==> config.mk <==
export PLATFORM = asap7
export DESIGN_NAME = baseline_ctrl
export DESIGN_NICKNAME = d
export VERILOG_FILES = /design/src/rtl/baseline_ctrl.sv
export SDC_FILE = /design/constraint.sdc
export NUM_CORES = 1
export LEC_CHECK = 0
export BUFFER_PORTS_ARGS = -buffer_cell BUFx2_ASAP7_75t_R
export CAP_MARGIN = 20
export CORE_UTILIZATION = 59
export CORNER = TC
export CTS_CLUSTER_DIAMETER = 8
export DETAILED_ROUTE_END_ITERATION = 8
export PLACE_DENSITY = 0.86
export REMOVE_ABC_BUFFERS = 1
export SLEW_MARGIN = 5
export SYNTH_ARGS = -nofsm -noshare
export SYNTH_HDL_FRONTEND = slang
export SYNTH_SLANG_ARGS = --single-unit
==> constraint.sdc <==
# times in ps, capacitances in fF
create_clock -name clk -period 920 [get_ports clk]
set_input_delay 92 -clock clk [delete_from_list [all_inputs] [get_ports clk]]
set_output_delay 92 -clock clk [all_outputs]
set_load 2 [all_outputs]
==> src/rtl/baseline_ctrl.sv <==
// baseline_ctrl: sequences the drift histogram and tracks the ADC baseline from its peak bin
module baseline_ctrl #(
  parameter int ACC_CYCLES    = 65536,
  parameter int SETTLE_CYCLES = 516,
  parameter int RD_LAT        = 2,
  parameter int MIN_PEAK      = 16,
  parameter int LOCK_TOL      = 2
) (
  input  logic        clk,
  input  logic        rst_n,
  input  logic        enable,
  input  logic [13:0] init_center,
  input  logic [13:0] q_b,
  output logic [13:0] center_val,
  output logic        pause,
  output logic        rescale,
  output logic [8:0]  rdaddr,
  output logic [8:0]  peak_bin,
  output logic [13:0] peak_count,
  output logic        update,
  output logic        low_stat,
  output logic        locked
);
  typedef enum logic [2:0] {IDLE, SETTLE, ACCUM, FREEZE, SCAN, DECIDE} state_t;
  state_t state, state_n;
  logic [31:0] cnt;
  logic [8:0] max_bin, bin, cand_bin, abs_delta;
  logic [13:0] max_cnt, cand_cnt, sat;
  logic signed [15:0] sum;
  logic sampling, take, low, same;
  // scan running-max candidate and the saturated re-centre value
  always_comb begin
    bin = cnt[8:0] - 9'(RD_LAT);
    sampling = state == SCAN && cnt >= 32'(RD_LAT);
    take = cnt == 32'(RD_LAT) || q_b > max_cnt;
    cand_bin = take ? bin : max_bin;
    cand_cnt = take ? q_b : max_cnt;
    sum = $signed({2'b0, center_val}) + $signed({7'b0, peak_bin}) - 16'sd255;
    sat = sum < 16'sd0 ? 14'd0 : sum > 16'sd16383 ? 14'h3fff : sum[13:0];
    abs_delta = peak_bin >= 9'd255 ? peak_bin - 9'd255 : 9'd255 - peak_bin;
    low = peak_count < 14'(MIN_PEAK);
    same = sat == center_val;
  end
  // next-state: enable low from any active state returns to IDLE
  always_comb begin
    state_n = state;
    if (state != IDLE && !enable) state_n = IDLE;
    else
      case (state)
        IDLE:    state_n = enable ? SETTLE : IDLE;
        SETTLE:  state_n = cnt == 32'(SETTLE_CYCLES - 1) ? ACCUM : SETTLE;
        ACCUM:   state_n = cnt == 32'(ACC_CYCLES - 1) ? FREEZE : ACCUM;
        FREEZE:  state_n = cnt == 32'd1 ? SCAN : FREEZE;
        SCAN:    state_n = cnt == 32'(511 + RD_LAT) ? DECIDE : SCAN;
        DECIDE:  state_n = (low || same) ? ACCUM : SETTLE;
        default: state_n = IDLE;
      endcase
  end
  // state register and per-state cycle counter, cleared on every transition
  always_ff @(posedge clk or negedge rst_n)
    if (!rst_n) begin
      state <= IDLE;
      cnt <= '0;
    end else begin
      state <= state_n;
      cnt <= (state_n != state || state == IDLE) ? '0 : cnt + 32'd1;
    end
  // registered outputs: histogram controls, scan maximum, and the baseline decision
  always_ff @(posedge clk or negedge rst_n)
    if (!rst_n) begin
      center_val <= '0;
      pause <= 1'b0;
      rescale <= 1'b0;
      rdaddr <= '0;
      peak_bin <= '0;
      peak_count <= '0;
      update <= 1'b0;
      low_stat <= 1'b0;
      locked <= 1'b0;
      max_bin <= '0;
      max_cnt <= '0;
    end else begin
      pause <= state_n == FREEZE || state_n == SCAN;
      rescale <= state_n == ACCUM;
      update <= 1'b0;
      low_stat <= 1'b0;
      if (state == IDLE && enable) center_val <= init_center;
      if (state_n == FREEZE) rdaddr <= '0;
      else if (state == SCAN && enable && rdaddr != 9'd511) rdaddr <= rdaddr + 9'd1;
      if (sampling && enable) begin
        max_bin <= cand_bin;
        max_cnt <= cand_cnt;
      end
      if (state == SCAN && state_n == DECIDE) begin
        peak_bin <= cand_bin;
        peak_count <= cand_cnt;
      end
      if (state == DECIDE && enable) begin
        if (low) low_stat <= 1'b1;
        else if (same) locked <= 1'b1;
        else begin
          center_val <= sat;
          update <= 1'b1;
          locked <= (abs_delta <= 9'(LOCK_TOL));
        end
      end
    end
endmodule
-- Yosys cells after proc, flatten, opt, wreduce, memory -nomap -nowiden
Index checks and enable logic that the tools add are counted.
- register bits: 109
- output and inout bits: 51
- latch bits: 0
- memory bits (read-only): 0
- word-level logic and storage cells: 88
- memories kept: 0
- bits of input ports: 31
- RAM bits: 0
- bitwise gates (word level): 1
- equality and inequality tests: 17
- $lt $le $gt $ge: 7
- divide/modulo/power cells: 0
- multiplexer cells: 26
- reductions and logical operators: 17
- add/subtract/negate cells: 7
- $mul: 0
- shift operators: 0
- operators by type and width (kind ; count):
    $mux W14 ; 7
    $eq A32 B10 Y1 const B ; 2
    $mux W9 ; 4
    $add A32 B1 Y32 const B ; 1
    $eq A32 B1 Y1 const B ; 1
    $eq A32 B16 Y1 const B ; 1
    $eq A32 B2 Y1 const B ; 1
    $ge A32 B2 Y1 const B ; 1
    $mux W32 ; 1
    $pmux W3 S6 ; 1
    $gt A16 B15 Y1 const B ; 1
    $lt A16 B1 Y1 const B ; 1
    $sub A15 B8 Y16 const B ; 1
    $add A14 B9 Y15 ; 1
    $eq A14 B14 Y1 ; 1
    $gt A14 B14 Y1 ; 1
    $lt A14 B5 Y1 const B ; 1
    $eq A3 B2 Y1 const B ; 4
    $eq A3 B3 Y1 const B ; 4
    $add A9 B1 Y9 const B ; 1
    $ge A9 B8 Y1 const B ; 1
    $le A9 B2 Y1 const B ; 1
    $mux W1 ; 9
    $ne A9 B9 Y1 const B ; 1
    other kinds (15) ; 27

-- Longest topological paths before layout
Gate-level depths: netlist of run 1.
- word-level depth: 13
- depth in mapped cells: 18
- gate-level depth less buffers: 15

-- Worst setup path after synthesis of run 1
OpenSTA, ideal clock, no wires.
- path kind: register to register
- from: register peak_bin[6]
- to: register cnt[22]
- data required time: 900.3 ps
- data arrival time: 609.5 ps
- buffers on the path: 3
- clock period less this slack: 629.2 ps
- path slack: 290.8 ps
- setup time: 19.7 ps
- cell stages (with the launch flop): 18
- cell sequence: DFFASRHQNx1 > NOR2x1 > INVx1 > FAx1 > INVx1 > NOR2x1 > AO21x1 > AO32x1 > OR3x1 > BUFx2 > AND3x1 > OR4x1 > AND3x1 > AO21x1 > BUFx2 > AOI21x1 > BUFx2 > OA211x2
- longest elaborated chain between the ends: 13
- elaborated cells on any way between the ends: 14
- those cells by class: add/sub (2); order compare (2); eq/ne (2); mux (6); reduce/logical (2)
- RTL lines (element ; line ; RTL):
    from (decl) ; 18 ; output logic [8:0] peak_bin,
    from (signal assigned) ; 95 ; peak_bin <= cand_bin;
    $add A14 B9 Y15 * ; 38 ; sum = $signed({2'b0, center_val}) + $signed({7'b0, peak_bin}) - 16'sd255;
    $sub A15 B8 Y16 * ; 38 ;
    $gt A16 B15 Y1 ; 39 ; sat = sum < 16'sd0 ? 14'd0 : sum > 16'sd16383 ? 14'h3fff : sum[13:0];
    $mux W14 ; 39 ;
    $mux W14 * ; 39 ;
    $eq A14 B14 Y1 * ; 42 ; same = sat == center_val;
    $logic_or A1 B1 Y1 * ; 55 ; DECIDE: state_n = (low || same) ? ACCUM : SETTLE;
    $mux W2 * ; 55 ;
    $pmux W3 S6 * ; 49 ; case (state)
    $mux W3 * ; 47 ; if (state != IDLE && !enable) state_n = IDLE;
    $ne A3 B3 Y1 * ; 66 ; cnt <= (state_n != state || state == IDLE) ? '0 : cnt + 32'd1;
    $logic_or A1 B1 Y1 * ; 66 ;
    $mux W32 * ; 66 ;
    to (signal assigned) ; 66 ;
    to (decl) ; 26 ; logic [31:0] cnt;
Mark *: on every way between the ends. The rest lies on a longest branch, timed or not.
A chain may end at the register's enable or synchronous reset.

-- Worst setup path after layout of run 1
- from: register center_val[6]
- to: register cnt[28]
- longest elaborated chain between the ends: 13
- elaborated cells on any way between the ends: 14
- those cells by class: add/sub (2); order compare (2); eq/ne (2); mux (6); reduce/logical (2)
- RTL lines (element ; line ; RTL):
    from (decl) ; 14 ; output logic [13:0] center_val,
    from (signal assigned) ; 87 ; if (state == IDLE && enable) center_val <= init_center;
    from (signal assigned) ; 102 ; center_val <= sat;
    $add A14 B9 Y15 ; 38 ;
    $sub A15 B8 Y16 ; 38 ;
    $gt A16 B15 Y1 ; 39 ;
    $mux W14 (2 in series) ; 39 ;
    $eq A14 B14 Y1 * ; 42 ;
    $logic_or A1 B1 Y1 * ; 55 ;
    $mux W2 * ; 55 ;
    $pmux W3 S6 * ; 49 ;
    $mux W3 * ; 47 ;
    $ne A3 B3 Y1 * ; 66 ;
    $logic_or A1 B1 Y1 * ; 66 ;
    $mux W32 * ; 66 ;
Marked as above.

==> results of run 1 <==
-- sequential cells by signal, summed over array words and instances (netlist names) --
name / flops
max_cnt: 14
peak_count: 14
update: 1
state: 3
rescale: 1
locked: 1
cnt: 32
rdaddr: 9
center_val: 14
max_bin: 9
peak_bin: 9
low_stat: 1
pause: 1
-- logic make-up after synthesis --
family | Yosys count
simple gates | 253
fa+ha+maj | 4
other cells | 1
xor+xnor | 64
buf+inv | 131
compound gates | 256
flops | 109
-- final cells by class --
cell class / count / area (µm²)
Multi-Input combinational cell: 577 / 64.01
Fill cell: 995 / 61.12
Sequential cell: 109 / 41.32
Timing Repair Buffer: 83 / 6.211
Tie cell: 109 / 4.768
Inverter: 76 / 3.324
Tap cell: 100 / 2.916
Clock inverter: 6 / 1.239
Clock buffer: 10 / 0.9914
-- stage by stage --
step	utilization [%]	cells	hold WS, ps
2_1_floorplan	-	871	56.03
3_3_place_gp	65.81	1053	58.27
3_5_place_dp	65.92	1054	57.98
4_1_cts	67.12	1070	40.51
5_1_grt	67.12	1070	37.56
6_report	67.12	1070	41.10
-- cells in the mapped netlist (2+ instances only) --
master,instances,share of area [%]
OA211x2_ASAP7_75t_R,58,6.0
AND3x1_ASAP7_75t_R,40,3.1
XOR2x2_ASAP7_75t_R,32,4.5
OA31x2_ASAP7_75t_R,3,0.58
BUFx2_ASAP7_75t_R,52,3.4
AOI211x1_ASAP7_75t_R,3,0.47
AO221x1_ASAP7_75t_R,9,1.2
OR4x1_ASAP7_75t_R,18,1.6
FAx1_ASAP7_75t_R,2,0.36
MAJx2_ASAP7_75t_R,2,0.23
OA21x2_ASAP7_75t_R,48,4.3
NAND2x1_ASAP7_75t_R,53,4.1
NAND3x1_ASAP7_75t_R,2,0.28
OA22x2_ASAP7_75t_R,4,0.52
AO21x1_ASAP7_75t_R,54,4.2
AO22x1_ASAP7_75t_R,3,0.35
INVx1_ASAP7_75t_R,76,2.9
AO32x1_ASAP7_75t_R,7,0.72
BUFx6f_ASAP7_75t_R,2,0.26
AOI22x1_ASAP7_75t_R,7,0.90
AND5x1_ASAP7_75t_R,8,0.83
AOI21x1_ASAP7_75t_R,25,2.6
XNOR2x2_ASAP7_75t_R,32,4.5
OAI21x1_ASAP7_75t_R,24,2.5
AND2x2_ASAP7_75t_R,24,1.9
AO222x2_ASAP7_75t_R,8,1.2
NOR2x1_ASAP7_75t_R,35,2.7
DFFASRHQNx1_ASAP7_75t_R,109,37
OR2x2_ASAP7_75t_R,13,1.0
AO211x2_ASAP7_75t_R,2,0.41
OR5x1_ASAP7_75t_R,10,1.0
AND4x1_ASAP7_75t_R,21,1.9
OR3x1_ASAP7_75t_R,26,2.0
-- where the power goes --
part           switching [mW]  internal, mW  total [mW]  leakage, nW
clock                  0.0519        0.0234      0.0753         1.95
sequential             0.0113         0.105       0.116         18.7
combinational          0.0633        0.0563       0.120         76.5
total                   0.127         0.184       0.311         97.2
-- worst register-to-register path, stage by stage (launching register included) --
cell and delay [ps]:
DFFASRHQNx1_ASAP7_75t_R 87, NOR2x1_ASAP7_75t_R 32, INVx1_ASAP7_75t_R 20, FAx1_ASAP7_75t_R 94, INVx1_ASAP7_75t_R 39, NOR2x1_ASAP7_75t_R 17
AO21x1_ASAP7_75t_R 26, AND4x1_ASAP7_75t_R 48, OR3x1_ASAP7_75t_R 53, OA211x2_ASAP7_75t_R 41, AO21x1_ASAP7_75t_R 21, AND3x1_ASAP7_75t_R 32
AO21x1_ASAP7_75t_R 45, AND3x1_ASAP7_75t_R 118, OA211x2_ASAP7_75t_R 63
-- worst paths after layout --
path	from	endpoint	slack, ps	cells past startpoint
min reg2reg	peak_count[2]$_DFFE_PN0P_	peak_count[2]$_DFFE_PN0P_	57	1
min	init_center[2]	center_val[2]$_DFF_PN0_	41	2
max	center_val[6]$_DFF_PN0_	cnt[28]$_DFF_PN0_	167	14
max reg2reg	center_val[6]$_DFF_PN0_	cnt[28]$_DFF_PN0_	167	14
min in group asynchronous	rst_n	max_cnt[9]$_DFFE_PN0P_	44	1
max in group asynchronous	rst_n	low_stat$_DFF_PN0_	719	2
-- per-layer routing --
layer  up-vias  track usage (%)
M1        3103                -
M2        4654            24.83
M3         595            21.87
M4          85            2.655
M5           4            3.040
M6           2                0
M7           -                0
==> metrics.yaml, run 1 <==
placed_cell_area_um2: 122.5
die_x_um: 15.83
worstSkewPairLatency_ps: 71
avgViaCountPerCell: 7.891
design.portCount: 82
cts_hold_repair.buffers: 0
final_area_um2: 124.8
m3RoutedLength_um: 1124
wire_length_of_the_first_global_routing_pass_um: 3571
die_area_um2: 250.6
postCtsSetupRepairBufs: 0
wire_per_inst_um: 2.065
layout-drive-gt1-share_pct: 33.92
synth-async-reset-ratio_pct: 100.0
ys.flop_type: "DFFASRHQNx1_ASAP7_75t_R"
cts_num_sinks: 109
wl_m2_um: 772
worst-slew-pin-transition_ps: 239.0
powerDensity_mw_per_mm2: 2493
synth_area_um2: 112.8
worst_ir_drop_vdd_uv: 937.5
worstHoldPathType: "in2reg"
initial_core_util_pct: 60.71
critPathMaxFanout: 32
worst_path_most_repeated_cell: "AO21x1_ASAP7_75t_R"
rsz_0062_raised_after_global_routing: "no"
cp.arrival_ps: 804
routed_vias: 8443
fin_crit_ps: 752.8
final-max-slew-violation-count: 0
iteration_0_drc_markers: 271
required_ps: 971
type_of_element_launching_the_critical_path: "flop"
setup-violations-final: 0
worst_slew_margin_rel_pct: 25.30
setup_tns_ps: 0
num_antenna_cells: 0
critical_path.top_delay_family: "simple AND/OR/NAND/NOR gates"
fmax_mhz: 1328
synthesized_area_fraction_occupied_by_and_or_nand_nor_cells_pct: 20.87
report.power.total_mw: 0.3111
maxCapViolations: 0
setup.worst_path.class: "reg2reg"
crit_buf_inv: 2
core-area_um2: 185.9
crit_path_cell_trace: "NOR2x1, INVx1, FAx1, INVx1, NOR2x1, AO21x1, AND4x1, OR3x1, OA211x2, AO21x1, AND3x1, AO21x1, AND3x1, OA211x2"
routabilityCongestion: 0.6721
worst_setup_path_end_kind: "flop"
pin_count_of_the_biggest_net_entering_global_routing: 59
place.detailed.hpwl_um: 1623
grt_overflow_total: 0
layout.nets: 998
place.port_buffers: 81
synth.ff_latch_count: 109
floorplan.die.height_um: 15.83
route.final.wire_length_um: 2210
finalWorstSetupSlack_ps: 167.2
cts_root_buffer: "BUFx4_ASAP7_75t_R"
syn_inst: 818
first_global_vias: 7515
critPathMaxStageDelay_ps: 115
cts-htree-levels: 3
synth_comb_area_leader: "compound AO/OA/AOI/OAI gates"
run_status: "completed"
drt_first_pass_iters: 4
cts.reportedPaths.clkPinSlew_ps: 35
synth-seq-area-share_pct: 36.61
dp_worst_setup_slack_ps: 178.3
final_antenna_net_count: 0
grtUsageTotal_pct: 10.72
mostFrequentLayoutCells: "DFFASRHQNx1_ASAP7_75t_R, TIEHIx1_ASAP7_75t_R, BUFx2_ASAP7_75t_R, INVx1_ASAP7_75t_R, OA211x2_ASAP7_75t_R"
m4_wirelength_um: 240
synthesized_area_fraction_occupied_by_ao_oa_aoi_and_oai_cells_pct: 26.15
avgSynthCellArea_um2: 0.1380
yosysUniqueCellTypes: 39
post_cts_resized: 0
yosys.area_share.xor_xnor_pct: 9.096
yosys.area_share.adder_pct: 0.5943
cts_tree: "built"
period_share_pct: 81.83
fp-row-count: 50
hold_viol: 0
leakagePower_nw: 97.15
clock_path_buffers: 2
synth_to_final_area_change_pct: 10.57
critical-path-slowest-cell: "AND3x1_ASAP7_75t_R"
post-route-drc-count: 0
timing.clock.skew_ps: 7.575
yosys_warnings: 1
cts_bufs_inserted: 9
Note: power is estimated with default switching activity, not from simulation.
==> inputs of run 2 (changes only) <==
--- a/config.mk
+++ b/config.mk
@@ -5,13 +5,14 @@
 export SDC_FILE = /design/constraint.sdc
 export NUM_CORES = 1
 export LEC_CHECK = 0
+export ABC_AREA = 1
 export BUFFER_PORTS_ARGS = -buffer_cell BUFx2_ASAP7_75t_R
 export CAP_MARGIN = 20
-export CORE_UTILIZATION = 59
+export CORE_UTILIZATION = 55
 export CORNER = TC
 export CTS_CLUSTER_DIAMETER = 8
 export DETAILED_ROUTE_END_ITERATION = 8
-export PLACE_DENSITY = 0.86
+export PLACE_DENSITY = 0.84
 export REMOVE_ABC_BUFFERS = 1
 export SLEW_MARGIN = 5
 export SYNTH_ARGS = -nofsm -noshare
==> constraint.sdc (replaced) <==
# times in ps, capacitances in fF
create_clock -name clk -period 630 [get_ports clk]
set_input_delay 63 -clock clk [delete_from_list [all_inputs] [get_ports clk]]
set_output_delay 63 -clock clk [all_outputs]
set_load 2 [all_outputs]
==> metrics.yaml, run 2 <==
placedCellCount: 1205
placed_cell_area_um2: 137.2
fmax_mhz: 1643
synth.ff_latch_count: 109
regToRegSetupSlack_ps: 21
reg2regPathDepth: 18
hold_viol: 0
cts-htree-levels: 3
timing.clock.skew_ps: 6.625
fp-row-count: 55
layoutNonFillerInstCount: 1230
syn_inst: 915
period_share_pct: 96.64
routed_vias: 8325
critPathMaxStageDelay_ps: 80
critical-path-slowest-cell: "DFFASRHQNx1_ASAP7_75t_R"
worstHoldPathType: "in2reg"
place.detailed.hpwl_um: 1798
layout.nets: 1148
core-area_um2: 222.1
cts.reportedPaths.clkPinSlew_ps: 33
cts_root_buffer: "BUFx4_ASAP7_75t_R"
avgViaCountPerCell: 6.768
crit_buf_inv: 2
design.portCount: 82
final_antenna_net_count: 0
largest_register_ffs: 32
synth-seq-area-share_pct: 33.25
hold_path_end: "center_val[13]$_DFF_PN0_"
run_status: "completed"
synth_to_final_area_change_pct: 12.41
num_antenna_cells: 0
initial_core_util_pct: 55.95
worst_slew_margin_rel_pct: 23.39
place.port_buffers: 81
iteration_0_drc_markers: 224
ys.flop_type: "DFFASRHQNx1_ASAP7_75t_R"
worstSetupPathDepth: 18
critPathMaxFanout: 24
avgSynthCellArea_um2: 0.1358
synth-async-reset-ratio_pct: 100.0
first_global_vias: 7642
grt_overflow_total: 0
maxCapViolations: 0
setup.worst_path.class: "reg2reg"
netlist.area_leader.share_pct: 33.25
fin_crit_ps: 608.8
pin_count_of_the_biggest_net_entering_global_routing: 68
rsz_0062_raised_after_global_routing: "no"
route.final.wire_length_um: 2259
wire_length_of_the_first_global_routing_pass_um: 3653
final-max-slew-violation-count: 0
crit_path_cell_trace: "XOR2x2, NAND2x1, FAx1, INVx1, NOR3x1, OAI21x1, OAI21x1, NOR2x2, NOR2x1, XOR2x2, NOR2x1, NAND3x1, OAI21x1, NAND2x1, AOI21x1, OAI21x1, BUFx8, NOR3x2"
synth_area_leaders: "DFFASRHQNx1_ASAP7_75t_R, XOR2x2_ASAP7_75t_R, NOR2x1_ASAP7_75t_R"
die_area_um2: 290.1
worst_ir_drop_vdd_uv: 4047
setup_tns_ps: 0
final_core_utilization_pct: 62.89
final_area_um2: 139.7
layout-drive-gt1-share_pct: 27.95
floorplan.die.height_um: 17.03
mostFrequentLayoutCells: "INVx1_ASAP7_75t_R, DFFASRHQNx1_ASAP7_75t_R, TIEHIx1_ASAP7_75t_R, NOR2x1_ASAP7_75t_R, AO21x1_ASAP7_75t_R"
post-route-drc-count: 0
die_x_um: 17.03
type_of_element_launching_the_critical_path: "flop"
max_flop_register: "cnt"
cp.arrival_ps: 671
critical_path.top_delay_family: "simple AND/OR/NAND/NOR gates"
required_ps: 692
yosysUniqueCellTypes: 40
leakagePower_nw: 104.3
wire_per_inst_um: 1.837
regToRegStartpoint: "center_val[1]$_DFF_PN0_"
cts_tree: "built"
synth.most_common_cell: "INVx1_ASAP7_75t_R"
worst_setup_path_end_kind: "flop"
cts_num_sinks: 109
grtUsageTotal_pct: 9.738
cts_bufs_inserted: 9
layout.filler_cells: 1157
drt_first_pass_iters: 4
synth_area_um2: 124.3
worst_path_most_repeated_cell: "OAI21x1_ASAP7_75t_R"
worstHoldPathCells: 3
synthTopCellsByCount: "INVx1_ASAP7_75t_R, DFFASRHQNx1_ASAP7_75t_R, NOR2x1_ASAP7_75t_R, AO21x1_ASAP7_75t_R, NAND2x1_ASAP7_75t_R"
cell_accounting_for_the_most_synthesized_area: "DFFASRHQNx1_ASAP7_75t_R"
routabilityCongestion: 0.6112
setup-violations-final: 0
report.power.total_mw: 0.9013
yosys_warnings: 1
clock_path_buffers: 2
worst-slew-pin-transition_ps: 245.1
hold_path.startpoint: "init_center[13]"
powerDensity_mw_per_mm2: 6451
worstSkewPairLatency_ps: 70
worstReg2RegEnd: "cnt[12]$_DFF_PN0_"
most_common_library_cell_in_the_layout_ignoring_fill_and_taps: "INVx1_ASAP7_75t_R"
## run 2: cell types whose count changed after synthesis, sizes merged, moves of 12 or more
cell and change:
INV +75, NOR2 +73, OA211 -55, OAI21 +39, XOR2 +39, AO21 +36
NOR3 +33, OA21 -33, BUF -27, NAND2 +27, XNOR2 -19, AND3 -17
OR4 -16, OR2 -12
## run 2: worst max-delay path by stage
stage / start / endpoint / slack (ps)
2_1_floorplan: center_val[6]$_DFF_PN0_ / cnt[0]$_DFF_PN0_ / -292
3_3_place_gp: center_val[1]$_DFF_PN0_ / cnt[0]$_DFF_PN0_ / 20
3_5_place_dp: center_val[1]$_DFF_PN0_ / cnt[0]$_DFF_PN0_ / 18
4_1_cts: center_val[1]$_DFF_PN0_ / cnt[15]$_DFF_PN0_ / 12
5_1_grt: center_val[6]$_DFF_PN0_ / cnt[13]$_DFF_PN0_ / 2
6_report: center_val[1]$_DFF_PN0_ / cnt[12]$_DFF_PN0_ / 21
## run 2: through the flow
stage                     worst slack, ps  hold slack (ps)
after floorplan                    -292.3            41.84
after global placement              20.20            64.82
after detailed placement            18.26            64.90
after CTS                           12.23            6.519
after global routing                1.985            4.835
final                               21.19            8.290
## run 2: layout make-up
type,instances,area (µm²),area share [%]
multi-input cells,626,73.22,52.41
tie cells,109,4.768,3.413
clock inverters,6,0.5686,0.4070
well taps,110,3.208,2.296
inverters,151,6.780,4.853
clock buffers,10,1.094,0.7827
flip-flops and latches,109,41.32,29.58
repair buffers,109,8.748,6.262
## run 2: what timing repair did
action	CTS	global route
setup buffers	0	9
setup endpoints to repair	0	50
hold buffers	0	0
resized for setup	0	2
## run 2: layer usage
layer  global-route usage (%)  routed length, µm  up-vias
M6                          0                  0        0
M7                          0                  0        -
M5                      2.185                 63        0
M1                          -                  -     3188
M2                      21.81                781     4606
M3                      21.34               1212      459
M4                      1.931                201       72
## run 2: logic make-up (layout without fill, tap and decap cells)
logic type	after synthesis	after routing	share of synthesized area (%)
adders and majority gates	5	5	0.6452
DFF	109	109	33.25
and+or+nand+nor	331	331	29.87
AOI/OAI and AO/OA	206	206	17.53
xor gates and xnor gates	84	84	10.88
other	1	109	0.03519
buffers and inverters	179	276	7.802
## run 2: worst register-to-register path, stage delays in order, from the launching register on
cell	delay, ps
DFFASRHQNx1_ASAP7_75t_R	80
XOR2x2_ASAP7_75t_R	41
NAND2x1_ASAP7_75t_R	27
FAx1_ASAP7_75t_R	44
INVx1_ASAP7_75t_R	22
NOR3x1_ASAP7_75t_R	19
OAI21x1_ASAP7_75t_R	29
OAI21x1_ASAP7_75t_R	26
NOR2x2_ASAP7_75t_R	34
NOR2x1_ASAP7_75t_R	33
XOR2x2_ASAP7_75t_R	40
NOR2x1_ASAP7_75t_R	13
NAND3x1_ASAP7_75t_R	18
OAI21x1_ASAP7_75t_R	17
NAND2x1_ASAP7_75t_R	15
AOI21x1_ASAP7_75t_R	19
OAI21x1_ASAP7_75t_R	20
BUFx8_ASAP7_75t_R	49
NOR3x2_ASAP7_75t_R	54
## run 2: report_power, final
part,leakage (nW),switching (mW),internal (mW)
registers,16.7,0.0264,0.157
logic,85.6,0.372,0.237
clock network,2.00,0.0722,0.0367
